[src/rtl/output_port_arbiter_if.sv]
// output_port_arbiter_if
// Bundles the FIFO-side request/data signals and the link-side outputs of one
// router output port. The master modport is the environment side: input FIFOs
// plus the downstream credit return. The slave modport is the arbiter itself.
interface output_port_arbiter_if #(
    parameter int N_IN  = 5,
    parameter int DEPTH = 8,
    parameter int PKT_W = 32
);
    localparam int CW = $clog2(DEPTH + 1);

    logic             ce;
    logic [N_IN-1:0]  i_req;
    logic [PKT_W-1:0] i_data [N_IN];
    logic             i_credit_ret;

    logic [N_IN-1:0]  o_grant;
    logic [PKT_W-1:0] o_data;
    logic             o_data_val;
    logic [CW-1:0]    o_credits;
    logic             o_credit_err;

    modport master (
        output ce,
        output i_req,
        output i_data,
        output i_credit_ret,
        input  o_grant,
        input  o_data,
        input  o_data_val,
        input  o_credits,
        input  o_credit_err
    );

    modport slave (
        input  ce,
        input  i_req,
        input  i_data,
        input  i_credit_ret,
        output o_grant,
        output o_data,
        output o_data_val,
        output o_credits,
        output o_credit_err
    );
endinterface

[src/rtl/output_port_arbiter.sv]
// output_port_arbiter
// Round-robin switch allocator and credit tracker for one router output port.
// Each cycle it grants at most one input FIFO head, pops it through o_grant and
// registers the packet onto the output link. Packets are sent only while the
// local credit counter says the downstream input FIFO has a free slot.
// Optional feature macro: CREDIT_BYPASS_EN -- a credit returned while the
// counter is at zero may be spent in the same cycle.

`ifndef INPUT_QUEUE_DEPTH
`define INPUT_QUEUE_DEPTH 8
`endif

module output_port_arbiter #(
    parameter int N_IN  = 5,
    parameter int DEPTH = `INPUT_QUEUE_DEPTH,
    parameter int PKT_W = 32
) (
    input  logic                  clk,
    input  logic                  reset,
    output_port_arbiter_if.slave  bus
);

    localparam int PTR_W = (N_IN > 1) ? $clog2(N_IN) : 1;
    localparam int CW    = $clog2(DEPTH + 1);

    localparam logic [CW-1:0]    CREDITS_MAX = CW'(DEPTH);
    localparam logic [PTR_W:0]   N_IN_EXT    = (PTR_W + 1)'(N_IN);
    localparam logic [PTR_W-1:0] LAST_IDX    = PTR_W'(N_IN - 1);

    // Registered state
    logic [CW-1:0]    credits_q,    credits_d;
    logic [PTR_W-1:0] rr_ptr_q,     rr_ptr_d;
    logic [PKT_W-1:0] data_q,       data_d;
    logic             data_val_q,   data_val_d;
    logic             credit_err_q, credit_err_d;

    // Arbitration signals
    logic             credit_ok;
    logic [N_IN-1:0]  cand;
    logic [PTR_W-1:0] cand_idx [N_IN];
    logic [N_IN-1:0]  grant;
    logic [PTR_W-1:0] grant_idx;
    logic             send;
    logic             ret;

    assign ret = bus.i_credit_ret;

    // A zero credit count normally blocks every grant. With the bypass, a
    // credit arriving this very cycle is treated as already available.
`ifdef CREDIT_BYPASS_EN
    assign credit_ok = (credits_q != '0) || ret;
`else
    assign credit_ok = (credits_q != '0);
`endif

    // Reset is folded into the mask so no FIFO is popped on a reset edge.
    assign cand = (bus.ce && !reset && credit_ok) ? bus.i_req : '0;

    // Search order: slot gi holds input (rr_ptr + gi) mod N_IN.
    generate
        for (genvar gi = 0; gi < N_IN; gi++) begin : g_order
            logic [PTR_W:0] sum;
            assign sum = {1'b0, rr_ptr_q} + (PTR_W + 1)'(gi);
            assign cand_idx[gi] = (sum >= N_IN_EXT) ? PTR_W'(sum - N_IN_EXT)
                                                    : sum[PTR_W-1:0];
        end
    endgenerate

    // Pick the first candidate at or after rr_ptr, wrapping around.
    always_comb begin
        grant     = '0;
        grant_idx = '0;
        send      = 1'b0;
        for (int k = 0; k < N_IN; k++) begin
            if (!send && cand[cand_idx[k]]) begin
                send      = 1'b1;
                grant_idx = cand_idx[k];
            end
        end
        if (send) begin
            grant[grant_idx] = 1'b1;
        end
    end

    // Next-state: packet capture, pointer advance and credit accounting.
    always_comb begin
        credits_d    = credits_q;
        rr_ptr_d     = rr_ptr_q;
        data_d       = data_q;
        data_val_d   = data_val_q;
        credit_err_d = credit_err_q;

        if (bus.ce) begin
            if (send) begin
                data_d     = bus.i_data[grant_idx];
                data_val_d = 1'b1;
                rr_ptr_d   = (grant_idx == LAST_IDX) ? '0 : grant_idx + PTR_W'(1);
            end else begin
                data_val_d = 1'b0;
            end

            // A send and a return in the same cycle cancel out; with the
            // bypass this also covers spending a credit that arrives at zero.
            if (send && !ret) begin
                credits_d = credits_q - CW'(1);
            end else if (ret && !send) begin
                if (credits_q == CREDITS_MAX) begin
                    credit_err_d = 1'b1;
                end else begin
                    credits_d = credits_q + CW'(1);
                end
            end
        end
    end

    // State registers with synchronous reset.
    always_ff @(posedge clk) begin
        if (reset) begin
            credits_q    <= CREDITS_MAX;
            rr_ptr_q     <= '0;
            data_q       <= '0;
            data_val_q   <= 1'b0;
            credit_err_q <= 1'b0;
        end else begin
            credits_q    <= credits_d;
            rr_ptr_q     <= rr_ptr_d;
            data_q       <= data_d;
            data_val_q   <= data_val_d;
            credit_err_q <= credit_err_d;
        end
    end

    assign bus.o_grant      = grant;
    assign bus.o_data       = data_q;
    assign bus.o_data_val   = data_val_q;
    assign bus.o_credits    = credits_q;
    assign bus.o_credit_err = credit_err_q;

endmodule

[src/flat_wrapper.sv]
// flat-port wrapper written by rule: the top's interface ports become plain ports
module output_port_arbiter_flat 
#(
    parameter int N_IN  = 5,
    parameter int DEPTH = `INPUT_QUEUE_DEPTH,
    parameter int PKT_W = 32
)
  (clk, reset, bus_ce, bus_i_req, bus_i_data, bus_i_credit_ret, bus_o_grant, bus_o_data, bus_o_data_val, bus_o_credits, bus_o_credit_err);
  output_port_arbiter_if #(.N_IN(N_IN), .DEPTH(DEPTH), .PKT_W(PKT_W)) bus_i ();
  input  logic clk;
  input  logic reset;
  input wire logic [$bits(bus_i.ce)-1:0] bus_ce;
  input wire logic [$bits(bus_i.i_req)-1:0] bus_i_req;
  input wire logic [$bits(bus_i.i_data)-1:0] bus_i_data;
  input wire logic [$bits(bus_i.i_credit_ret)-1:0] bus_i_credit_ret;
  output wire logic [$bits(bus_i.o_grant)-1:0] bus_o_grant;
  output wire logic [$bits(bus_i.o_data)-1:0] bus_o_data;
  output wire logic [$bits(bus_i.o_data_val)-1:0] bus_o_data_val;
  output wire logic [$bits(bus_i.o_credits)-1:0] bus_o_credits;
  output wire logic [$bits(bus_i.o_credit_err)-1:0] bus_o_credit_err;
  assign bus_i.ce = bus_ce;
  assign bus_i.i_req = bus_i_req;
  assign bus_i.i_data = {>>{bus_i_data}};
  assign bus_i.i_credit_ret = bus_i_credit_ret;
  assign bus_o_grant = bus_i.o_grant;
  assign bus_o_data = bus_i.o_data;
  assign bus_o_data_val = bus_i.o_data_val;
  assign bus_o_credits = bus_i.o_credits;
  assign bus_o_credit_err = bus_i.o_credit_err;
  output_port_arbiter #(.N_IN(N_IN), .DEPTH(DEPTH), .PKT_W(PKT_W)) u_core (.clk(clk), .reset(reset), .bus(bus_i));
endmodule
[config.mk]
export PLATFORM = asap7
export DESIGN_NAME = output_port_arbiter_flat
export DESIGN_NICKNAME = d
export VERILOG_FILES = /design/src/rtl/output_port_arbiter_if.sv /design/src/rtl/output_port_arbiter.sv /design/src/flat_wrapper.sv
export SDC_FILE = /design/constraint.sdc
export NUM_CORES = 1
export LEC_CHECK = 0
export ABC_AREA = 1
export BUFFER_PORTS_ARGS = -buffer_cell BUFx2_ASAP7_75t_R
export CELL_PAD_IN_SITES_DETAIL_PLACEMENT = 0
export CELL_PAD_IN_SITES_GLOBAL_PLACEMENT = 2
export CORE_ASPECT_RATIO = 0.7
export CORE_MARGIN = 1
export CORE_UTILIZATION = 31
export CORNER = BC
export DETAILED_ROUTE_END_ITERATION = 10
export PLACE_DENSITY = 0.93
export SLEW_MARGIN = 10
export SYNTH_ARGS = -nofsm -noshare
export SYNTH_HDL_FRONTEND = slang
export SYNTH_SLANG_ARGS = --single-unit
export TNS_END_PERCENT = 1
[constraint.sdc]
# times in ps, capacitances in fF
create_clock -name clk -period 430 [get_ports clk]
set_input_delay 43 -clock clk [delete_from_list [all_inputs] [get_ports clk]]
set_output_delay 43 -clock clk [all_outputs]
set_load 5 [all_outputs]
==> impl_results.md, run 1 <==
* GRT Residual Overflow at 0
* First-pass GRT wire length at 3479 um
* Cell count after synthesis at 650
* End of the worst register-to-register path: u_core.bus.o_data[16]
* Vias per cell at 7.190
* Number of antenna repair diodes at 0
* Final critical path time including I/O delays and setup at ~420 ps
* Die height at around 15 um
* Maximum net fanout on the critical path at 5
* Most common cell after layout, fill and taps aside: BUFx2_ASAP7_75t_R
* Die X at between 20 and 25 um
* Total die area at around 310 um^2
* Cell count after placement at between 900 and 1000
* Clock slew at reported path FFs at about 21 ps
* Overall fraction of global-route tracks in use at under 10%
* DR iter-0 viols at 100
* Crit path DAT at ~370 ps
* Yosys warnings at 1
* Kind of capture point of the worst setup path: output port
* Via count of the first global-routing pass at 6221
* Syn_nets at between 800 and 900
* Ranking of synthesized cells by area: AOI21x1_ASAP7_75t_R (22%), OAI21x1_ASAP7_75t_R (18%), DFFHQNx1_ASAP7_75t_R (16%)
* Maximum number of pins on one net before global-route repair at 65
* Vias at roughly 6800
* Placeable core area at 242.1 um^2
* Num CTS Buffers at 5
* Slew @ Worst Pin at ~150 ps
* Final count of hold timing violations at 0
* Crit start category: register
* Clock latency of the later-clocked register in the worst-skew pair at 45 ps
* Result of the run: complete, no violations
* Final-report max-slew violation count at 0
* Flip-flop and latch count after synthesis at 41
* Data required time at the worst endpoint at about 390 ps
* Clock tree from TritonCTS: done
* Fmax at about 2400 MHz
* Cell type with the highest aggregate area in the netlist: AOI21x1_ASAP7_75t_R
* Area after detailed placement at about 93 um^2
* Fraction of layout cells with a size suffix above 1 at between 30% and 40%
* Number of detailed-route iterations in the first pass at 4
* Clock Root Buffer: BUFx4_ASAP7_75t_R
* Setup Skew at 3.393 ps
* Class of the worst hold path: in2reg
* DR DRC count at 0
* Kind of critical path: reg2out
* Yosys cell types at 28
* Clock sinks at 41
* Setup repair after global routing missed its margin: true
* Hold-critical path depth at 3
* Total number of nets in the final design at 1018
* Max clock buf depth at 2
* CTS Hold Buffers Added at 0
* I/O Pins at ~210
* Routed Antenna Nets at 0
* Reg-to-reg setup timing slack at between 40 and 50 ps
* Final cell utilization of the core at between 30% and 40%
* Total setup violations reported at the end of the flow at 0
* Worst Hold Path EP: u_core.bus.o_data[15]
* Top-area cell type share of the netlist area at ~22%
* Average size of a mapped cell at roughly 0.12 um^2
* Placement Rows at 48
* R2R depth at 17
* Proportion of synthesized chip area in sequential cells at between 10% and 20%
* HPWL after detailed placement at about 1900 um
* Synthesized cell area at ~76 um^2
* Beginning of the worst hold path: bus_i_data[15]
* H-Tree Depth at 2
* Average detailed-routed wire length per instance at around 2.5 um
* Area added between synthesis and finish at 24.89%
* Relative slew slack at 51.72%
* Routability congestion estimate at 0.5724
* Area of all placed cells without fillers at around 95 um^2
* Number of input and output port buffers inserted at 211
* MaxCap Viol Count at 0
* Starting utilization of the core area at about a third
* Worst flop-to-flop path startpoint: u_core.rr_ptr_q[0]
* Total Wirelength at about 2300 um
* Commonest non-fill, non-tap cells in the layout: BUFx2_ASAP7_75t_R (211), AOI21x1_ASAP7_75t_R (143), OAI21x1_ASAP7_75t_R (117)
* Part of the cycle the worst path needs at between 90% and 100%
* Final instance count without filler cells at about 950
-- registers in the layout, indices dropped and copies added, names as in the netlist --
signal / flops
u_core.bus.o_credits: 4
u_core.bus.o_data_val: 1
u_core.bus.o_credit_err: 1
u_core.bus.o_data: 32
u_core.rr_ptr_q: 3
-- stage by stage --
stage | hold slack [ps] | setup slack (ps) | setup TNS [ps]
2_1_floorplan | 44.03 | 73.22 | 0
4_1_cts | 9.617 | 0.09973 | 0
5_1_grt | 9.028 | -2.922 | -3.443
3_3_place_gp | 45.11 | 34.16 | 0
3_5_place_dp | 45.24 | 30.07 | 0
6_report | 10.58 | 13.21 | 0
-- worst max-delay path by stage --
| stage | slack, ps | endpoint | depth (start not counted) | from |
|---|---|---|---|---|
| finish | 13 | bus_o_grant[2] | 17 | u_core.rr_ptr_q[0] |
| detailed placement | 30 | u_core.bus.o_data[29] | 18 | reset |
| global placement | 34 | u_core.bus.o_data[4] | 18 | reset |
| CTS | 0.1 | bus_o_grant[1] | 16 | u_core.rr_ptr_q[1] |
| floorplan | 73 | bus_o_grant[2] | 17 | reset |
| global route | -3 | bus_o_grant[0] | 15 | u_core.bus.o_credits[1] |
-- cell usage after synthesis --
| cell | n |
|---|---|
| NAND2x1_ASAP7_75t_R | 35 |
| NOR3x1_ASAP7_75t_R | 3 |
| OR3x1_ASAP7_75t_R | 1 |
| NOR2x2_ASAP7_75t_R | 7 |
| NAND3x1_ASAP7_75t_R | 69 |
| AND3x1_ASAP7_75t_R | 6 |
| OAI21x1_ASAP7_75t_R | 117 |
| FAx1_ASAP7_75t_R | 1 |
| NAND2x2_ASAP7_75t_R | 5 |
| XOR2x2_ASAP7_75t_R | 2 |
| AOI21x1_ASAP7_75t_R | 143 |
| BUFx6f_ASAP7_75t_R | 8 |
| INVx1_ASAP7_75t_R | 66 |
| INVx2_ASAP7_75t_R | 6 |
| NOR2x1_ASAP7_75t_R | 31 |
| OR4x1_ASAP7_75t_R | 1 |
| NOR3x2_ASAP7_75t_R | 1 |
| AO21x1_ASAP7_75t_R | 42 |
| INVx3_ASAP7_75t_R | 2 |
| INVx4_ASAP7_75t_R | 2 |
| OR2x2_ASAP7_75t_R | 1 |
| AOI221x1_ASAP7_75t_R | 1 |
| DFFHQNx1_ASAP7_75t_R | 41 |
| AND2x2_ASAP7_75t_R | 8 |
| OA21x2_ASAP7_75t_R | 5 |
| BUFx2_ASAP7_75t_R | 33 |
| BUFx3_ASAP7_75t_R | 12 |
| AND4x1_ASAP7_75t_R | 1 |
-- kinds of logic (layout without fill, tap and decap cells) --
logic type,Yosys count,after routing,synth area share (%)
buf+inv,129,328,10.71
flops,41,41,15.66
xor+xnor,2,2,0.4202
compound gates,308,308,45.47
simple gates,169,169,27.46
fa+ha+maj,1,1,0.2674
-- critical path, stage by stage, from the launching register on --
cell and delay (ps):
DFFHQNx2_ASAP7_75t_R 56, XOR2x2_ASAP7_75t_R 40, INVx4_ASAP7_75t_R 12, NOR2x2_ASAP7_75t_R 14, INVx3_ASAP7_75t_R 12, NAND2x2_ASAP7_75t_R 11
NAND3x1_ASAP7_75t_R 12, INVx2_ASAP7_75t_R 11, NOR2x2_ASAP7_75t_R 12, NAND2x2_ASAP7_75t_R 18, NOR2x2_ASAP7_75t_R 16, NAND2x2_ASAP7_75t_R 20
NOR2x2_ASAP7_75t_R 12, NAND2x1_ASAP7_75t_R 18, INVx2_ASAP7_75t_R 9, NOR2x2_ASAP7_75t_R 14, NOR2x1_ASAP7_75t_R 13, BUFx2_ASAP7_75t_R 23
-- area by class of cell --
class | instances | area, um^2
multi-input cells | 480 | 56.57
repair inverters | 1 | 0.05832
well taps | 96 | 2.799
flip-flops and latches | 41 | 12.00
fillers | 1301 | 146.8
inverters | 76 | 3.601
clock buffers | 7 | 1.064
repair buffers | 243 | 19.17
clock inverters | 1 | 0.07290
-- repair_timing --
item | CTS | global route
setup buffers | 3 | 10
setup endpoints to repair | 5 | 5
gates resized for setup | 2 | 5
gates cloned | 0 | 1
pin swaps | 1 | 2
-- per-layer routing --
metal	GRT usage [%]	routed length, um	part of all wire, %
M2	24.01	1053	45
M3	13.21	858	37
M4	4.312	322	14
M5	2.670	99	4.2
M6	0	1	0.043
M7	0	0	0
Power of run 1 is left out: the tool's default activity adds up to more than one toggle a clock period on the data nets, which glitch-free logic cannot reach.
==> run 2, diff against run 1 <==
--- a/config.mk
+++ b/config.mk
@@ -9,7 +9,7 @@
 export BUFFER_PORTS_ARGS = -buffer_cell BUFx2_ASAP7_75t_R
 export CELL_PAD_IN_SITES_DETAIL_PLACEMENT = 0
 export CELL_PAD_IN_SITES_GLOBAL_PLACEMENT = 2
-export CORE_ASPECT_RATIO = 0.7
+export CORE_ASPECT_RATIO = 1.5
 export CORE_MARGIN = 1
 export CORE_UTILIZATION = 31
 export CORNER = BC
==> run 2 against run 1 <==
  * Wire length fell by 1.8%
  * Critical endpoint is now bus_o_grant[3]
  * Register-to-register slack worse by 12 ps
  * Utilization up 0.43 points
  * Final cell count up 4.4%
  * Fmax rose by 0.44%
  * Die area barely moved
  * Count of clock-buffer cells in the layout is 1 higher
  * Non-clock buffer count down 1
  * Sequential share of layout area fell by 0.069 points
  * Design area grew 0.55%
  * Critical path depth rose by 1
==> impl_results.md, run 2 (same netlist as run 1, synthesis figures left out) <==
* Result of the run: complete, no violations
* Placement Rows at 70 (+46%)
* Setup Skew at 3.328 ps (-0.06487 ps)
* GRT Residual Overflow at 0 (unchanged)
* DR iter-0 viols at 111 (+11%)
* Die X at 14.81 um (-29%)
* Class of the worst hold path: in2reg
* Number of filler cells placed in the layout at 1321 (+1.5%)
* Total die area at 314.3 um^2 (about the same)
* Crit path DAT at 372 ps (-2 ps)
* Area added between synthesis and finish at 25.57%
* End of the worst register-to-register path: u_core.bus.o_data[28]
* Clock Root Buffer: BUFx4_ASAP7_75t_R
* Clock sinks at 41 (unchanged)
* Kind of critical path: reg2out
* I/O Pins at 212 (unchanged)
* H-Tree Depth at 2 (unchanged)
* Total Wirelength at 2292 um (-1.8%)
* Vias per cell at 6.693 (-6.9%)
* HPWL after detailed placement at 1886 um (+1.2%)
* DR DRC count at 0 (unchanged)
* Length of routed wiring on M2 at 714 um (-32%)
* Clock latency of the later-clocked register in the worst-skew pair at 44 ps (about the same)
* Max clock buf depth at 2 (unchanged)
* Slew @ Worst Pin at 188.3 ps (+33.83 ps)
* Commonest non-fill, non-tap cells in the layout: BUFx2_ASAP7_75t_R (214), AOI21x1_ASAP7_75t_R (143), OAI21x1_ASAP7_75t_R (117)
* Final count of hold timing violations at 0 (unchanged)
* Kind of capture point of the worst setup path: output port
* Maximum net fanout on the critical path at 5 (unchanged)
* Setup repair after global routing missed its margin: false
* Vias at 6606 (-2.8%)
* Most common cell after layout, fill and taps aside: BUFx2_ASAP7_75t_R
* Final critical path time including I/O delays and setup at 415.0 ps (-1.833 ps)
* Total negative setup slack at 0 ps (unchanged)
* Number of antenna repair diodes at 0 (unchanged)
* Relative slew slack at 41.14% (-11 points)
* Reg-to-reg setup timing slack at 31 ps (-12 ps)
* Startpoint of the worst setup timing path: u_core.rr_ptr_q[2]
* End point of the critical path: bus_o_grant[3]
* Routed Antenna Nets at 0 (unchanged)
* Maximum number of pins on one net before global-route repair at 40 (-38%)
* Clock slew at reported path FFs at 19 ps (-2 ps)
* Fraction of layout cells with a size suffix above 1 at 34.95% (-0.39 points)
* R2R depth at 19 (+2)
* Starting utilization of the core area at 31.69% (+0.17 points)
* Worst flop-to-flop path startpoint: u_core.rr_ptr_q[2]
* M3 Wirelength at 1129 um (+32%)
* Fmax at 2410 MHz (+0.44%)
* First-pass GRT wire length at 3446 um (-0.95%)
* Total number of nets in the final design at 1016 (-0.20%)
* CTS Hold Buffers Added at 0 (unchanged)
* Data required time at the worst endpoint at 387 ps (about the same)
* Number of detailed-route iterations in the first pass at 4 (unchanged)
* Overall fraction of global-route tracks in use at 8.844% (-0.094 points)
* Min Hold Slack at 12.56 ps (+1.985 ps)
* Final-report max-slew violation count at 0 (unchanged)
* Average detailed-routed wire length per instance at 2.322 um (-6.0%)
* MaxCap Viol Count at 0 (unchanged)
* Total setup violations reported at the end of the flow at 0 (unchanged)
* Number of input and output port buffers inserted at 211 (unchanged)
* Placeable core area at 240.9 um^2 (-0.53%)
* Via count of the first global-routing pass at 6588 (+5.9%)
* Routed wire length on M4 at 161 um (-50%)
* Crit start category: register
* Clock tree from TritonCTS: done
* Die height at 21.22 um (+40%)
* Flip-flop count of the largest register, all copies and words added at 32 (unchanged)
* Num CTS Buffers at 5 (unchanged)
* Part of the cycle the worst path needs at 96.50% (-0.43 points)
* Routability congestion estimate at 0.5695 (-0.51%)
## run 2: cell types whose count changed in the layout (fill, tap and decap cells not counted)
cell                 change
NAND2x1_ASAP7_75t_R      +1
INVx1_ASAP7_75t_R        +1
BUFx4f_ASAP7_75t_R       -1
BUFx24_ASAP7_75t_R       -3
INVx3_ASAP7_75t_R        -2
BUFx2_ASAP7_75t_R        +3
BUFx3_ASAP7_75t_R        -9
BUFx6f_ASAP7_75t_R      +10
INVx2_ASAP7_75t_R        -1
NAND2x2_ASAP7_75t_R      -1
## run 2: worst max-delay path, cell delays in order, from the launching register on
cell and delay (ps):
DFFHQNx2_ASAP7_75t_R 52, INVx2_ASAP7_75t_R 10, NAND2x1_ASAP7_75t_R 20, NOR2x1_ASAP7_75t_R 14, INVx2_ASAP7_75t_R 12, NAND2x2_ASAP7_75t_R 13, INVx1_ASAP7_75t_R 17, OAI21x1_ASAP7_75t_R 13
OAI21x1_ASAP7_75t_R 14, NOR2x2_ASAP7_75t_R 15, NAND2x2_ASAP7_75t_R 18, NOR2x2_ASAP7_75t_R 16, NAND2x2_ASAP7_75t_R 20, NOR2x2_ASAP7_75t_R 12, NAND2x1_ASAP7_75t_R 18, INVx2_ASAP7_75t_R 9
NOR2x2_ASAP7_75t_R 13, NOR2x2_ASAP7_75t_R 11, BUFx2_ASAP7_75t_R 22
## run 2: timing repair
item | 4_1_cts | 5_1_grt
endpoints found under the setup margin | 2 | 4
setup buffers | 0 | 12
gates resized for setup | 2 | 2
## run 2: worst min path at each step
stage	to	depth (start not counted)	start	slack, ps
global placement	u_core.bus.o_data[14]	2	u_core.bus.o_data[14]	45
floorplan	u_core.bus.o_data[15]	2	u_core.bus.o_data[15]	44
finish	u_core.bus.o_data[10]	3	bus_i_data[10]	13
global route	u_core.bus.o_data[10]	3	bus_i_data[10]	10
CTS	u_core.bus.o_data[10]	3	bus_i_data[10]	10
detailed placement	u_core.bus.o_data[27]	2	u_core.bus.o_data[27]	45
## run 2: routing by layer
metal  GRT usage [%]  vias up  part of all wire, %
M1                 -     2602                    -
M2             16.09     3485                   31
M3             18.17      349                   49
M4             2.046      170                  7.0
M5             6.915        0                   12
M6                 0        0                    0
M7                 0        -                    0
## run 2: per-stage QoR
stage / worst slack (ps) / cell area [um^2] / util (%) / instances
3_3_place_gp: 37.30 / 94.03 / 39.04 / 967
3_5_place_dp: 31.76 / 94.03 / 39.04 / 967
2_1_floorplan: 73.22 / 76.34 / - / 650
5_1_grt: 1.141 / 95.86 / 39.80 / 987
4_1_cts: 3.646 / 94.78 / 39.35 / 975
6_report: 15.04 / 95.86 / 39.80 / 987
## run 2: final cells by class
class                   count  area [um^2]  share of cell area, %
flip-flops and latches     41        12.00                  12.52
clock buffers               8       0.7290                 0.7605
inverters                  76        3.572                  3.726
well taps                 140        4.082                  4.259
multi-input cells         480        56.51                  58.95
repair buffers            242        18.97                  19.79
Power of run 2 is left out for the same reason.
==> run 3, diff against run 2 <==
--- a/config.mk
+++ b/config.mk
@@ -14,7 +14,7 @@
 export CORE_UTILIZATION = 31
 export CORNER = BC
 export DETAILED_ROUTE_END_ITERATION = 10
-export PLACE_DENSITY = 0.93
+export PLACE_DENSITY_LB_ADDON = 0.1
 export SLEW_MARGIN = 10
 export SYNTH_ARGS = -nofsm -noshare
 export SYNTH_HDL_FRONTEND = slang
==> run 3 against run 2 <==
  * Utilization fell by 0.31 points
  * Critical path depth fell by 1
  * Sequential share of layout area rose by 0.098 points
  * Clock skew fell by 1.2 ps
  * Count of clock-buffer cells in the layout did not move
  * Fmax rose by 1.1%
  * Register-to-register slack improved by 9 ps
  * Setup slack improved by 4.4 ps
  * Global-route usage rose by 0.45 points
  * Sequential cell count did not move
  * Critical path type unchanged
  * Largest cell class unchanged
==> impl_results.md, run 3 (same netlist as run 1, synthesis figures left out) <==
* Total negative setup slack at 0 ps (unchanged)
* Routed wire length on M4 at 209 um (+30%)
* DR iter-0 viols at 74 (-33%)
* Final critical path time including I/O delays and setup at 410.6 ps (-4.405 ps)
* Cell count after placement at 965 (-0.21%)
* Final instance count without filler cells at 979 (-0.81%)
* Result of the run: complete, no violations
* Overall fraction of global-route tracks in use at 9.294% (+0.45 points)
* I/O Pins at 212 (unchanged)
* First-pass GRT wire length at 3633 um (+5.4%)
* Routability congestion estimate at 0.5671 (-0.42%)
* Number of antenna repair diodes at 0 (unchanged)
* Fraction of layout cells with a size suffix above 1 at 34.45% (-0.50 points)
* Starting utilization of the core area at 31.69% (unchanged)
* Total Wirelength at 2411 um (+5.2%)
* Placement Rows at 70 (unchanged)
* DR DRC count at 0 (unchanged)
* HPWL after detailed placement at 1909 um (+1.2%)
* Relative slew slack at 49.20% (+8.1 points)
* Maximum number of pins on one net before global-route repair at 65 (+63%)
* Die X at 14.81 um (unchanged)
* Area of all placed cells without fillers at 95.12 um^2 (-0.78%)
* Num CTS Buffers at 5 (unchanged)
* Fmax at 2436 MHz (+1.1%)
* Final-report max-slew violation count at 0 (unchanged)
* Cell-by-cell trace of the critical path: XOR2x2 > INVx4 > NOR2x2 > INVx3 > NOR2x1 > INVx1 > AOI21x1 > NAND2x1 > NOR2x1 > NAND2x1 > OAI21x1 > NOR2x2 > NAND2x1 > NOR2x1 > NAND2x1 > NOR2x1 > BUFx2
* Die height at 21.22 um (unchanged)
* Setup repair after global routing missed its margin: false
* Crit start category: register
* Average detailed-routed wire length per instance at 2.463 um (+6.1%)
* Clock slew at reported path FFs at 21 ps (about the same)
* Number of input and output port buffers inserted at 211 (unchanged)
* Number of detailed-route iterations in the first pass at 6 (+2)
* GRT Residual Overflow at 0 (unchanged)
* Area occupied by multi-input gates at 56.51 um^2 (unchanged)
* Vias per cell at 6.875 (+2.7%)
* Most common cell after layout, fill and taps aside: BUFx2_ASAP7_75t_R
* Kind of capture point of the worst setup path: output port
* M3 Wirelength at 1252 um (+11%)
* Routed Antenna Nets at 0 (unchanged)
* Number of filler cells placed in the layout at 1348 (+2.0%)
* Length of routed wiring on M2 at 794 um (+11%)
* Placeable core area at 240.9 um^2 (unchanged)
* MaxCap Viol Count at 0 (unchanged)
* Master of the slowest instance on the critical path: DFFHQNx2_ASAP7_75t_R
* Vias at 6731 (+1.9%)
* Crit path DAT at 368 ps (-4 ps)
* Part of the cycle the worst path needs at 95.48% (-1.0 points)
* CP max stage delay at 54 ps (+2 ps)
* Clock latency of the later-clocked register in the worst-skew pair at 44 ps (about the same)
* Area added between synthesis and finish at 24.60%
* Class of the worst hold path: in2reg
* Kind of critical path: reg2out
* Clock tree from TritonCTS: done
* Slew @ Worst Pin at 162.6 ps (-25.77 ps)
* Maximum net fanout on the critical path at 5 (unchanged)
* Final count of hold timing violations at 0 (unchanged)
* Area after detailed placement at 93.56 um^2 (-0.50%)
* H-Tree Depth at 2 (unchanged)
* Total number of nets in the final design at 1008 (-0.79%)
* Clock sinks at 41 (unchanged)
* Setup Skew at 2.141 ps (-1.187 ps)
* Total setup violations reported at the end of the flow at 0 (unchanged)
* Max clock buf depth at 2 (unchanged)
* Commonest non-fill, non-tap cells in the layout: BUFx2_ASAP7_75t_R (211), AOI21x1_ASAP7_75t_R (143), OAI21x1_ASAP7_75t_R (117)
* Data required time at the worst endpoint at 387 ps (about the same)
* Total die area at 314.3 um^2 (unchanged)
* Via count of the first global-routing pass at 6689 (+1.5%)
* Seq. cell area at 12.00 um^2 (unchanged)
* Clock Root Buffer: BUFx4_ASAP7_75t_R
* Flip-flop count of the largest register, all copies and words added at 32 (unchanged)
* Final cell utilization of the core at 39.49% (-0.31 points)
run 3: cell count changes in the layout (fill, tap and decap cells not counted), sizes merged:
cell / change
BUF: -8
run 3: path summary, 6_finish.rpt:
check	start	to	slack (ps)	depth (start not counted)
worst max-delay path	u_core.rr_ptr_q[2]	bus_o_grant[0]	19	17
worst min-delay path	bus_i_data[10]	u_core.bus.o_data[10]	12	3
worst max register to register	u_core.rr_ptr_q[0]	u_core.bus.o_data[31]	40	19
worst min register to register	u_core.bus.o_data[16]	u_core.bus.o_data[16]	46	2
run 3: timing repair:
item / in CTS / in global routing
resized for setup: 2 / 2
pin swaps: 0 / 1
setup endpoints to repair: 2 / 3
hold buffers: 0 / 0
setup buffers: 2 / 4
run 3: critical path, delay by kind of cell, from the launching register on:
kind                   cells  cell delay, ps
AO/OA/AOI/OAI              2              24
AND/OR/NAND/NOR           10             146
flip-flops                 1              54
XOR/XNOR                   1              38
buffers and inverters      4              56
run 3: layer usage:
metal	up-vias	track usage [%]	share of wire (%)
M1	2586	-	-
M2	3619	18.24	33
M3	395	20.32	52
M4	131	2.574	8.7
M5	0	3.764	6.4
M6	0	0	0
M7	-	0	0
run 3: stage by stage:
step                hold WS, ps  setup slack, ps
floorplan                 44.03            73.22
global placement          45.37            39.20
detailed placement        45.51            36.59
CTS                       10.06           0.3741
global route              9.435            1.987
finish                    11.60            19.45
run 3: area by class of cell:
type	count	share of cell area (%)
Timing Repair Buffer	234	18.90
Sequential cell	41	12.61
Multi-Input combinational cell	480	59.41
Inverter	76	3.755
Tap cell	140	4.292
Clock buffer	8	1.027
Power of run 3 is left out for the same reason.
